===== config.mk =====
export PLATFORM = asap7
export DESIGN_NAME = bcd_digit_collector
export DESIGN_NICKNAME = d
export VERILOG_FILES = /design/src/rtl/bcd_digit_collector.sv
export SDC_FILE = /design/constraint.sdc
export NUM_CORES = 1
export LEC_CHECK = 0
export ABC_AREA = 1
export BUFFER_PORTS_ARGS = -buffer_cell BUFx2_ASAP7_75t_R
export CELL_PAD_IN_SITES_DETAIL_PLACEMENT = 2
export CELL_PAD_IN_SITES_GLOBAL_PLACEMENT = 2
export CORE_ASPECT_RATIO = 0.75
export CORE_MARGIN = 1.2
export CORE_UTILIZATION = 36
export CORNER = WC
export DETAILED_ROUTE_END_ITERATION = 10
export GPL_ROUTABILITY_DRIVEN = 0
export HOLD_SLACK_MARGIN = 5.0
export PLACE_DENSITY_LB_ADDON = 0.12
export SLEW_MARGIN = 5
export SYNTH_ARGS = -nofsm -noshare
export SYNTH_HDL_FRONTEND = slang
export SYNTH_SLANG_ARGS = --single-unit

===== constraint.sdc =====
# times in ps, capacitances in fF
create_clock -name SYS_clk -period 615 [get_ports SYS_clk]
set_clock_uncertainty 5 [all_clocks]
set_input_delay 92.25 -clock SYS_clk [delete_from_list [all_inputs] [get_ports SYS_clk]]
set_output_delay 92.25 -clock SYS_clk [all_outputs]
set_load 1 [all_outputs]

===== src/rtl/bcd_digit_collector.sv =====
// Sequencer/collector around bcd_sequential. It starts a conversion, pulses next_quotient
// once per digit, captures the digits MSD first and presents a packed BCD word with a blank mask.
module bcd_digit_collector #(
  parameter int FIRST_WAIT = 4,
  parameter int NEXT_WAIT  = 5
) (
  input  logic        SYS_clk,
  input  logic        reset,
  input  logic        in_valid,
  output logic        in_ready,
  input  logic [25:0] in_bin,
  output logic [25:0] conv_bin,
  output logic        conv_bin_en,
  output logic        conv_next_quotient,
  input  logic [3:0]  conv_dec,
  output logic        busy,
  output logic        out_valid,
  input  logic        out_ready,
  output logic [31:0] bcd_out,
  output logic [7:0]  blank_mask
);

  localparam int DIGITS = 8;
  localparam logic [2:0] IDX_LAST = 3'(DIGITS - 1);
  localparam logic [3:0] FW_LD    = 4'(FIRST_WAIT - 1);
  localparam logic [3:0] NW_LD    = 4'(NEXT_WAIT - 1);

  typedef enum logic [2:0] {S_IDLE, S_START, S_WAIT, S_SAMPLE, S_DONE} state_t;

  state_t      state, state_nxt;
  logic [3:0]  cnt;
  logic [2:0]  idx;
  logic [7:0]  blank_c;
  logic        zero_run;

  always_comb begin
    state_nxt = state;
    case (state)
      S_IDLE:   if (in_valid) state_nxt = S_START;
      S_START:  state_nxt = S_WAIT;
      // Leave WAIT on the cycle the counter reaches zero, so SAMPLE lands exactly W cycles on
      S_WAIT:   if (cnt <= 4'd1) state_nxt = S_SAMPLE;
      S_SAMPLE: state_nxt = (idx == 3'd0) ? S_DONE : S_WAIT;
      S_DONE:   if (out_ready) state_nxt = S_IDLE;
      default:  state_nxt = S_IDLE;
    endcase
  end

  assign in_ready           = (state == S_IDLE);
  assign conv_bin_en        = (state == S_START);
  assign conv_next_quotient = (state == S_SAMPLE) && (idx != 3'd0);
  assign busy               = (state == S_START) || (state == S_WAIT) || (state == S_SAMPLE);
  assign out_valid          = (state == S_DONE);

  // Leading-zero run from the MSD down; digit 0 is always shown
  always_comb begin
    blank_c  = '0;
    zero_run = 1'b1;
    for (int k = DIGITS - 1; k >= 1; k--) begin
      zero_run   = zero_run & (bcd_out[k*4 +: 4] == 4'd0);
      blank_c[k] = zero_run;
    end
  end

  always_ff @(posedge SYS_clk) begin
    if (reset) begin
      state      <= S_IDLE;
      conv_bin   <= '0;
      bcd_out    <= '0;
      blank_mask <= '0;
      cnt        <= '0;
      idx        <= '0;
    end else begin
      state <= state_nxt;
      case (state)
        S_IDLE: if (in_valid) begin
          conv_bin <= in_bin;
          bcd_out  <= '0;
          idx      <= IDX_LAST;
        end
        S_START: cnt <= FW_LD;
        S_WAIT:  cnt <= cnt - 4'd1;
        S_SAMPLE: begin
          bcd_out[{idx, 2'b00} +: 4] <= conv_dec;
          if (idx != 3'd0) begin
            idx <= idx - 3'd1;
            cnt <= NW_LD;
          end else begin
            // Nibbles 7..1 are final here; nibble 0 never affects the mask
            blank_mask <= blank_c;
          end
        end
        default: ;
      endcase
    end
  end

endmodule


==> Word level (Yosys, flattened, before mapping) <==
Index checks and enable logic that the tools add are counted.
{ "op_classes": {"shift": 2, "order_cmp": 1, "muxes": 13, "reduce_logical": 21, "n_mul": 0, "n_bitwise": 7, "add_sub_neg": 3, "eq_ne": 8, "div": 0} }
{ "op_table": {"columns": ["cell", "n"], "rows": [
  ["$pmux 32 s2", 1],
  ["$bwmux 32", 1],
  ["$mux 32", 1],
  ["$shift 4x7->32 const A", 1],
  ["$shiftx 4x7->32", 1],
  ["$logic_not 4->1", 7],
  ["$mux 3", 6],
  ["$pmux 3 s5", 1],
  ["$pmux 4 s3", 1],
  ["$reduce_and 2->1", 4],
  ["$neg 5->7", 1],
  ["$and 1x1->1", 6],
  ["$eq 3x2->1 const B", 2],
  ["$logic_not 3->1", 2],
  ["$pmux 3 s2", 1],
  ["$reduce_and 3->1", 2],
  ["$reduce_bool 3->1", 2],
  ["$le 4x1->1 const B", 1],
  ["$mux 4", 1],
  ["$ne 2x1->1 const B", 2],
  ["$ne 2x2->1 const B", 2],
  ["$sub 4x1->4 const B", 1],
  ["$eq 3x1->1 const B", 1],
  ["$eq 3x3->1 const B", 1],
  ["5 further kinds", 6]
]} }
{ "word_totals": {"mem_bits_rw": 0, "wordCells": 61, "latchBits": 0, "out_inout_bits": 71, "mem_count": 0, "reg_bits": 75, "romBits": 0, "in_bits": 34} }

==> Logic depth before layout (Yosys ltp) <==
Gate-level depths: netlist (run 1).
{ "logic_depth": {"depth_word": 7, "ltp_mapped": 8, "ltp_nobuf": 8} }

==> Worst setup path after synthesis (run 1) <==
No wires, ideal clock.
{ "synth_timing": {"path_type": "register to register", "from": "register state[1]", "to": "register bcd_out[1]", "path_stages_with_launch": 9, "required_time_ps": 582.3, "setup_ps": 27.7, "period_less_slack_ps": 386.1, "slack_ps": 228.9, "n_path_buf": 1, "arrival_ps": 353.4, "path_cell_list": "DFFHQNx1 > INVx2 > NAND2x2 > NOR2x2 > NAND2x2 > BUFx6f > AND3x1 > AO21x1 > AND2x4"} }
{ "synth_between": {"elab_chain_len": 3, "elab_cells_between_ends": 6, "classes_between": "eq/ne: 2; mux: 1; reduce/logical: 3"} }
{ "synth_rtl": {"columns": ["element", "line", "rtl"], "rows": [
  ["start: declaration", "30", "state_t state, state_nxt;"],
  ["start signal: assignment", "74", "state <= state_nxt;"],
  ["$eq 3x2->1 / $logic_not 3->1 (equally long branches)", "75", "case (state)"],
  ["$reduce_bool 2->1 (no source line) / $ne 2x2->1 (equally long branches)", null, null],
  ["$reduce_and 2->1 (no source line)", null, null],
  ["end signal: indexed assignment", "84", "bcd_out[{idx, 2'b00} +: 4] <= conv_dec;"],
  ["end: declaration", "19", "output logic [31:0] bcd_out,"]
]} }
Parallel ways exist; a longest one is shown, timed or not.
A chain may end at the register's enable or synchronous reset.

==> Final worst setup path (run 1) <==
{ "layout_timing": {"from": "register state[1]", "to": "output port conv_next_quotient"} }
{ "layout_between": {"elab_chain_len": 2} }
{ "layout_rtl": {"columns": ["element", "line", "rtl"], "rows": [
  ["$eq 3x2->1", "51", "assign conv_next_quotient = (state == S_SAMPLE) && (idx != 3'd0);"],
  ["$logic_and 1x1->1", "51", null],
  ["end: declaration", "14", "output logic conv_next_quotient,"]
]} }
Every way passes these cells.

==> impl_metrics.ini, run 1 <==
[synth]
syn-num-nets = 462
cell_count_after_synthesis = 428
syn_area_sq_um = 51.9
ys_top_cells_by_area = DFFHQNx1_ASAP7_75t_R 42%, OA21x2_ASAP7_75t_R 14%, NAND2x1_ASAP7_75t_R 7.2%
synth_adder_area_share = 0
post_synth_cell_types = 27
synth_largest_area_cell = DFFHQNx1_ASAP7_75t_R
yosys_warnings = 1
synth-compound-area-share = 0.244
dominantRegCellSynth = DFFHQNx1_ASAP7_75t_R
synth_comb_area_leader = compound AO/OA/AOI/OAI gates
post_synth_and_or_nand_nor_area_fraction = 0.219
postSynth.asyncResetShare = 0
synth.yosys.seq_area_share = 0.421
yosys_register_bits = 75
post_synth_xor_area_fraction = 0
netlist.area_leader.share = 0.421
postSynthAreaPerCell_sq_um = 0.121

[clock_network]
clkSinkCount = 75
post-cts-setup-buffer-count = 0
post_cts.resized_instances = 0
cts.clk_slew.worst_paths_ps = 36
tritoncts_buffers = 9
clkLatencyLatePin_ps = 93
maximum_buffer_depth_of_the_clock_tree = 2
clock_tree.htree_level_count = 3
post_cts_hold_buffer_count = 0
ctsRootBufferMaster = BUFx4_ASAP7_75t_R
cts_tree = built

[job]
cap_viol_max_count = 0

[setup_path]
path_max_fanout = 31
end_kind = primary output
critical_path.startpoint_type = register
crit_arrival_ps = 451
critPathSlowestCell = DFFHQNx1_ASAP7_75t_R
timing.setup.critical_path_class = reg -> out
timing.critical_path.required_ps = 518
crit_top_cell = NOR2x2_ASAP7_75t_R
path_delay_family = buffers and inverters
delay_of_the_slowest_critical_path_stage_ps = 106
chain_of_cells_forming_the_critical_path = INVx2, NAND2x2, NOR2x2, INVx3, NOR2x2, BUFx2
worstPathBufferInverterCount = 3

[sta]
tightestPinTransition_ps = 250
fin_tns_setup_ps = 0
timing.final.hold_violations = 0
rsz0062_at_grt = no
final_max_slew_viol_count = 0
relSlewSlack = 0.219
post-route-period-util = 0.892
crit_path_time_final_ps = 549
setup_violations = 0
maxClockFrequency_mhz = 1820

[cells_and_area]
antennaDiodeCount = 0
area_delta_synth_final_pct = 17.8
final_layout_size_suffix_gt1_frac = 0.398
postLayoutCoreUtil = 0.445
design_area_sq_um = 61.2
nFillCells = 952
finish.net_count = 555
final-seq-area_sq_um = 21.9
area_of_combinational_cells_with_multiple_inputs_sq_um = 24.1

[floorplan]
dieHeight_um = 12.8
ios = 105
fp-row-count = 37
die_x_um = 16.3
design.die.area_sq_um = 208
floorplan.initialDensity = 0.377
placeableCoreArea_sq_um = 138

[placement]
post_dp_cell_area_sq_um = 59.8
port-buffer-count = 103
detailedPlacementHpwl_um = 933

[worst_hold_path]
hold_path_class = in -> reg

[drt]
via_count = 3756
detailedRoute.firstIterationViolations = 48
drt_drc_violations_left = 0
drt_pre_antenna_iters = 3
route.antenna.remaining_nets = 0
via_density = 6.27
routedWlPerCell_um = 2.07
postRouteWirelength_mm = 1.24

[power]
ir_drop_uv = 1170
total_power_mw = 0.272
power_leakage_nw = 810
pwr_density_cell_mw_per_mm2 = 4450

[global_route]
vias_in_the_first_global_route = 3868
total_global_routing_track_utilization = 0.0740
maximum_number_of_pins_on_one_net_before_global_route_repair = 43
grt_overflow = 0
first_pass_grt_wire_length_mm = 1.95

[run_status]
outcome = complete, no violations
[final cells by class]
| cell class | count | area share |
|---|---|---|
| clock buffer | 13 | 0.0205 |
| clock inverter | 2 | 0.00238 |
| inverter | 88 | 0.0646 |
| multi-input combinational | 241 | 0.393 |
| sequential | 75 | 0.358 |
| tap | 74 | 0.0353 |
| tie | 1 | 0.000715 |
| timing repair buffer | 105 | 0.126 |
[layer usage]
metal  global-route usage  vias to the layer above  routed length, um
M1                      -                     1543                  -
M2                  0.167                     1996                555
M3                  0.138                      146                557
M4                 0.0301                       71                 67
M5                 0.0277                        0                 60
M6                      0                        0                  0
M7                      0                        -                  0
[registers in the layout, indices dropped and copies added (netlist names)]
signal,flops
blank_mask,7
conv_bin,26
state,3
idx,3
cnt,4
bcd_out,32
[cells in the final DEF (no fill, tap or decap), types with 2 or more instances in the layout]
| cell type | instances |
|---|---|
| DFFHQNx1_ASAP7_75t_R | 75 |
| BUFx4_ASAP7_75t_R | 9 |
| AND2x4_ASAP7_75t_R | 3 |
| NAND2x2_ASAP7_75t_R | 4 |
| INVx1_ASAP7_75t_R | 83 |
| AOI21x1_ASAP7_75t_R | 32 |
| NOR2x2_ASAP7_75t_R | 2 |
| AND3x1_ASAP7_75t_R | 20 |
| BUFx3_ASAP7_75t_R | 2 |
| AND4x1_ASAP7_75t_R | 2 |
| NAND3x1_ASAP7_75t_R | 2 |
| NOR2x1_ASAP7_75t_R | 9 |
| AO21x1_ASAP7_75t_R | 13 |
| BUFx2_ASAP7_75t_R | 106 |
| OR3x1_ASAP7_75t_R | 31 |
| OA211x2_ASAP7_75t_R | 2 |
| NAND2x1_ASAP7_75t_R | 43 |
| OA21x2_ASAP7_75t_R | 70 |
| AND2x2_ASAP7_75t_R | 3 |
| INVx2_ASAP7_75t_R | 3 |
| INVx3_ASAP7_75t_R | 4 |
[where the power goes]
part	total, mW	switching [mW]	leakage [nW]	internal, mW
logic	0.0717	0.0391	590	0.0319
clock network	0.0656	0.0380	21.7	0.0276
registers	0.135	0.00558	198	0.129
[worst reg2reg max path, delay by kind of cell, from the launching register on]
| kind | cells | stage delay (ps) |
|---|---|---|
| flip-flops | 1 | 122 |
| AND/OR/NAND/NOR | 3 | 108 |
| AO/OA/AOI/OAI | 2 | 102 |
| buffers and inverters | 1 | 86 |
[per-stage QoR]
step,worst slack (ps),std cells,hold slack (ps)
floorplan,229,428,89.5
global placement,177,584,92.1
detailed placement,169,584,93.5
finish,66.5,599,47.1
global route,37.7,599,41.9
CTS,62.9,599,44.1
[Yosys cell counts (3+ instances only)]
| library cell | number |
|---|---|
| AND2x2_ASAP7_75t_R | 3 |
| AND2x4_ASAP7_75t_R | 3 |
| AND3x1_ASAP7_75t_R | 20 |
| AO21x1_ASAP7_75t_R | 13 |
| AOI21x1_ASAP7_75t_R | 32 |
| BUFx2_ASAP7_75t_R | 17 |
| BUFx6f_ASAP7_75t_R | 4 |
| DFFHQNx1_ASAP7_75t_R | 75 |
| INVx1_ASAP7_75t_R | 84 |
| NAND2x1_ASAP7_75t_R | 43 |
| NAND2x2_ASAP7_75t_R | 4 |
| NOR2x1_ASAP7_75t_R | 9 |
| OA21x2_ASAP7_75t_R | 70 |
| OR3x1_ASAP7_75t_R | 31 |
[logic make-up after synthesis]
family                 Yosys count
buffers and inverters          111
other                            1
DFF                             75
AOI/OAI and AO/OA              120
and+or+nand+nor                121
[final timing paths]
| check | startpoint | end | slack [ps] | cells after the start |
|---|---|---|---|---|
| setup / recovery | state[1] | conv_next_quotient | 66 | 6 |
| hold / removal | in_valid | state[0] | 47 | 4 |
| setup reg to reg | state[0] | bcd_out[23] | 165 | 6 |
| hold reg to reg | cnt[2] | cnt[2] | 94 | 2 |
(Power assumes the default switching activity.)
==> inputs of run 2 (changes only) <==
--- a/config.mk
+++ b/config.mk
@@ -16,7 +16,8 @@
 export DETAILED_ROUTE_END_ITERATION = 10
 export GPL_ROUTABILITY_DRIVEN = 0
 export HOLD_SLACK_MARGIN = 5.0
-export PLACE_DENSITY_LB_ADDON = 0.12
+export MAX_ROUTING_LAYER = M5
+export PLACE_DENSITY_LB_ADDON = 0.1
 export SLEW_MARGIN = 5
 export SYNTH_ARGS = -nofsm -noshare
 export SYNTH_HDL_FRONTEND = slang
==> run 2 against run 1 <==
Against the previous run:
- critical path depth unchanged
- utilization up 0.074 points
- final cell count up 0.17%
- via count up 0.77%
- largest cell class unchanged
- maximum frequency down 1.4%
- count of clock-buffer cells in the layout down 1
- combinational power about the same
- final area up 0.17%
- clock power up 4.3%
- first-iteration DRC count up 83%
- sequential power about the same
==> impl_metrics.ini, run 2 (synthesized netlist as in run 1, its figures left out) <==
[run_status]
outcome = complete, no violations

[clock_network]
clock_tree.htree_level_count = 3
post-cts-setup-buffer-count = 0
post_cts.resized_instances = 0
clkSinkCount = 75
cts_tree = built
ctsRootBufferMaster = BUFx4_ASAP7_75t_R
post_cts_hold_buffer_count = 0
clkLatencyLatePin_ps = 93
maximum_buffer_depth_of_the_clock_tree = 2
tritoncts_buffers = 9
cts.clk_slew.worst_paths_ps = 37

[setup_path]
crit_arrival_ps = 459
critical_path.startpoint_type = register
path_delay_family = buffers and inverters
worstPathBufferInverterCount = 3
path_max_fanout = 31
end_kind = primary output
timing.setup.critical_path_class = reg -> out
timing.critical_path.required_ps = 518
chain_of_cells_forming_the_critical_path = INVx2, NAND2x2, NOR2x2, INVx3, NOR2x2, BUFx2
crit_top_cell = NOR2x2_ASAP7_75t_R
delay_of_the_slowest_critical_path_stage_ps = 106
critPathSlowestCell = DFFHQNx1_ASAP7_75t_R

[placement]
port-buffer-count = 103
post_dp_cell_area_sq_um = 59.7
place.detailed.instances = 584
detailedPlacementHpwl_um = 947

[cells_and_area]
top_register = bcd_out
finish.net_count = 555
area_delta_synth_final_pct = 18.0
largest_register_ff_count = 32
final_cell_mix = 105 x BUFx2_ASAP7_75t_R, 83 x INVx1_ASAP7_75t_R, 75 x DFFHQNx1_ASAP7_75t_R, 70 x OA21x2_ASAP7_75t_R, 43 x NAND2x1_ASAP7_75t_R
design_area_sq_um = 61.3
nFillCells = 954
antennaDiodeCount = 0
final_layout_size_suffix_gt1_frac = 0.399
layout_commonest_cell = BUFx2_ASAP7_75t_R
stdcell_count = 600
top_flop_regs = bcd_out: 32 flops, conv_bin: 26 flops, blank_mask: 7 flops

[sta]
rsz0062_at_grt = no
fin_tns_setup_ps = 0
timing.final.hold_violations = 0
final_max_slew_viol_count = 0
relSlewSlack = 0.235
maxClockFrequency_mhz = 1800
setup_violations = 0
post-route-period-util = 0.904
tightestPinTransition_ps = 245
crit_path_time_final_ps = 556

[drt]
via_count = 3785
drt_drc_violations_left = 0
postRouteWirelength_mm = 1.22
route.antenna.remaining_nets = 0
via_density = 6.31
routedWlPerCell_um = 2.04
detailedRoute.firstIterationViolations = 88
drt_pre_antenna_iters = 3

[floorplan]
design.die.area_sq_um = 208
dieHeight_um = 12.8
placeableCoreArea_sq_um = 138
ios = 105
die_x_um = 16.3
floorplan.initialDensity = 0.377
fp-row-count = 37

[power]
pwr_density_cell_mw_per_mm2 = 4480
power_leakage_nw = 811
ir_drop_uv = 1180

[global_route]
vias_in_the_first_global_route = 3868
first_pass_grt_wire_length_mm = 1.93
maximum_number_of_pins_on_one_net_before_global_route_repair = 43
total_global_routing_track_utilization = 0.0952
grt_overflow = 0

[worst_hold_path]
hold_path_class = in -> reg

[job]
cap_viol_max_count = 0
[run 2: power breakdown]
| group | switching [mW] | internal [mW] |
|---|---|---|
| logic | 0.0391 | 0.0318 |
| clock network | 0.0398 | 0.0285 |
| registers | 0.00560 | 0.129 |
| total | 0.0845 | 0.189 |
[run 2: final timing paths]
kind         cells past startpoint  slack [ps]  startpoint            endpoint
max reg2reg                      6         141    state[0]              idx[0]
min reg2reg                      2          92      cnt[2]              cnt[2]
min                              3          48  in_bin[14]        conv_bin[14]
max                              6          59    state[1]  conv_next_quotient
[run 2: final cells by class]
cell class                      count  area (sq um)  share of cell area
Inverter                           88          3.95              0.0645
Clock inverter                      4         0.292             0.00476
Clock buffer                       12          1.22              0.0200
Tap cell                           74          2.16              0.0352
Tie cell                            1        0.0437            0.000714
Sequential cell                    75          21.9               0.357
Multi-Input combinational cell    241          24.1               0.393
Timing Repair Buffer              105          7.67               0.125
[run 2: routing by layer]
metal	wire [um]	global-route usage	vias up
M7	0	-	-
M6	0	-	0
M5	56	0.0263	0
M4	79	0.0320	66
M3	530	0.133	166
M2	556	0.168	2009
M1	-	-	1544
[run 2: stage by stage]
stage | setup WS (ps) | hold WS, ps | power (mW) | utilization
2_1_floorplan | 229 | 89.5 | 0.196 | -
3_5_place_dp | 145 | 93.0 | 0.212 | 0.434
6_report | 59.0 | 48.5 | 0.275 | 0.445
5_1_grt | 26.6 | 37.9 | 0.286 | 0.445
3_3_place_gp | 155 | 92.2 | 0.211 | 0.434
4_1_cts | 52.2 | 44.8 | 0.278 | 0.445
[run 2: worst reg2reg max path: cells and delay by family (launching register included)]
| family | cells | stage delay, ps |
|---|---|---|
| DFF | 1 | 124 |
| buffers and inverters | 1 | 72 |
| AOI/OAI and AO/OA | 2 | 68 |
| and+or+nand+nor | 3 | 179 |
==> inputs of run 3 (changes only) <==
--- a/config.mk
+++ b/config.mk
@@ -6,7 +6,7 @@
 export NUM_CORES = 1
 export LEC_CHECK = 0
 export ABC_AREA = 1
-export BUFFER_PORTS_ARGS = -buffer_cell BUFx2_ASAP7_75t_R
+export BUFFER_PORTS_ARGS = -buffer_cell BUFx3_ASAP7_75t_R
 export CELL_PAD_IN_SITES_DETAIL_PLACEMENT = 2
 export CELL_PAD_IN_SITES_GLOBAL_PLACEMENT = 2
 export CORE_ASPECT_RATIO = 0.75
==> run 3 against run 2 <==
Against the previous run:
- die area stayed put
- clock power is 4.8% lower
- global-route usage hardly changed
- via count hardly changed
- count of clock-buffer cells in the layout stayed put
- critical path depth stayed put
- final cell count is 0.33% lower
- sequential share of layout area is 0.76 points lower
- hold slack worse by 1.6 ps
- setup slack better by 6.6 ps
- combinational power is 5.9% higher
- first-iteration DRC count is 14% lower
- highest routed layer unchanged
==> impl_metrics.ini, run 3 (synthesized netlist as in run 1, its figures left out) <==
[floorplan]
floorplan.initialDensity = 0.377
die_x_um = 16.3
design.die.area_sq_um = 208
dieHeight_um = 12.8
placeableCoreArea_sq_um = 138
ios = 105
fp-row-count = 37

[clock_network]
ctsRootBufferMaster = BUFx4_ASAP7_75t_R
clkLatencyLatePin_ps = 93
clock_tree.htree_level_count = 3
cts.clk_slew.worst_paths_ps = 35
tritoncts_buffers = 9
maximum_buffer_depth_of_the_clock_tree = 2
post-cts-setup-buffer-count = 0
post_cts.resized_instances = 0
cts_tree = built
clkSinkCount = 75
post_cts_hold_buffer_count = 0

[power]
total_power_mw = 0.276
reg_power_frac = 0.489
power_leakage_nw = 891
clockPowerShare = 0.236
power.switching_mw = 0.0827
ir_drop_uv = 1150
p_int_mw = 0.192
pwr_density_cell_mw_per_mm2 = 4400
combinational_cell_fraction_of_total_power = 0.275
power.switching_fraction = 0.300

[cells_and_area]
top_flop_regs = bcd_out: 32 flops, conv_bin: 26 flops, blank_mask: 7 flops
final_cell_mix = 103 x BUFx3_ASAP7_75t_R, 83 x INVx1_ASAP7_75t_R, 75 x DFFHQNx1_ASAP7_75t_R, 70 x OA21x2_ASAP7_75t_R, 43 x NAND2x1_ASAP7_75t_R
largest_register_ff_count = 32
layout_commonest_cell = BUFx3_ASAP7_75t_R
final_layout_size_suffix_gt1_frac = 0.397
antennaDiodeCount = 0
finish.net_count = 555
top_register = bcd_out
area_delta_synth_final_pct = 20.6

[sta]
timing.final.hold_violations = 0
crit_path_time_final_ps = 549
post-route-period-util = 0.893
relSlewSlack = 0.252
tightestPinTransition_ps = 239
final_max_slew_viol_count = 0
setup_violations = 0
rsz0062_at_grt = no
maxClockFrequency_mhz = 1820
fin_tns_setup_ps = 0

[drt]
via_count = 3784
postRouteWirelength_mm = 1.22
via_density = 6.33
detailedRoute.firstIterationViolations = 76
wl_m2_um = 558
drt_pre_antenna_iters = 3
wl_m3_um = 516
drt_drc_violations_left = 0
routedWlPerCell_um = 2.03
route.antenna.remaining_nets = 0
m4_wirelength_um = 76

[global_route]
first_pass_grt_wire_length_mm = 1.93
maximum_number_of_pins_on_one_net_before_global_route_repair = 43
total_global_routing_track_utilization = 0.0953
vias_in_the_first_global_route = 3839
grt_overflow = 0

[setup_path]
path_delay_family = buffers and inverters
critPathSlowestCell = DFFHQNx1_ASAP7_75t_R
end_kind = primary output
crit_top_cell = NOR2x2_ASAP7_75t_R
critical_path.startpoint_type = register
path_max_fanout = 31
worstPathBufferInverterCount = 3
delay_of_the_slowest_critical_path_stage_ps = 105
crit_arrival_ps = 452
timing.setup.critical_path_class = reg -> out
chain_of_cells_forming_the_critical_path = INVx2, NAND2x2, NOR2x2, INVx3, NOR2x2, BUFx3
timing.critical_path.required_ps = 518

[job]
cap_viol_max_count = 0

[placement]
port-buffer-count = 103
detailedPlacementHpwl_um = 946

[worst_hold_path]
hold_path_class = in -> reg

[run_status]
outcome = complete, no violations
run 3: cell count changes in the layout (fill, tap and decap cells not counted), sizes merged:
cell	before	now
INV	92	90
run 3: power groups by stage:
stage	combinational, mW	sequential, mW	clock [mW]
global route	0.0806	0.135	0.0705
floorplan	0.0571	0.139	0
detailed placement	0.0764	0.139	0
finish	0.0757	0.135	0.0651
global placement	0.0756	0.139	0
CTS	0.0768	0.135	0.0666
run 3: tightest hold or removal path, cell delays in order:
cell	delay, ps
BUFx3_ASAP7_75t_R	25
INVx1_ASAP7_75t_R	15
AOI22x1_ASAP7_75t_R	14
AND4x1_ASAP7_75t_R	23
run 3: layer usage:
metal  vias up  share of wire  global-route usage
M1        1542              -                   -
M2        2010           0.46               0.170
M3         163           0.42               0.130
M4          69          0.063              0.0315
M5           0          0.053              0.0298
M6           0              0                   -
M7           -              0                   -
run 3: per-stage QoR:
step,hold slack (ps),area [sq um],cells,worst slack [ps],utilization
4_1_cts,42.9,62.6,598,58.8,0.455
5_1_grt,39.1,62.6,598,34.5,0.455
2_1_floorplan,89.5,51.9,428,229,-
3_3_place_gp,92.5,61.2,584,156,0.445
6_report,46.9,62.6,598,65.5,0.455
3_5_place_dp,95.1,61.2,584,149,0.445
run 3: cell type report:
| class | instances | area [sq um] |
|---|---|---|
| Multi-Input combinational cell | 241 | 24.1 |
| Fill cell | 937 | 75.0 |
| Tie cell | 1 | 0.0437 |
| Inverter | 88 | 3.95 |
| Clock inverter | 2 | 0.146 |
| Clock buffer | 12 | 1.22 |
| Sequential cell | 75 | 21.9 |
| Tap cell | 74 | 2.16 |
| Timing Repair Buffer | 105 | 9.16 |
run 3: path summary, 6_finish.rpt:
check,from,endpoint,slack [ps],cells after the start
min reg2reg,cnt[2],cnt[2],96,2
max reg2reg,state[0],idx[0],147,6
min,in_valid,state[0],47,4
max,state[1],conv_next_quotient,66,6
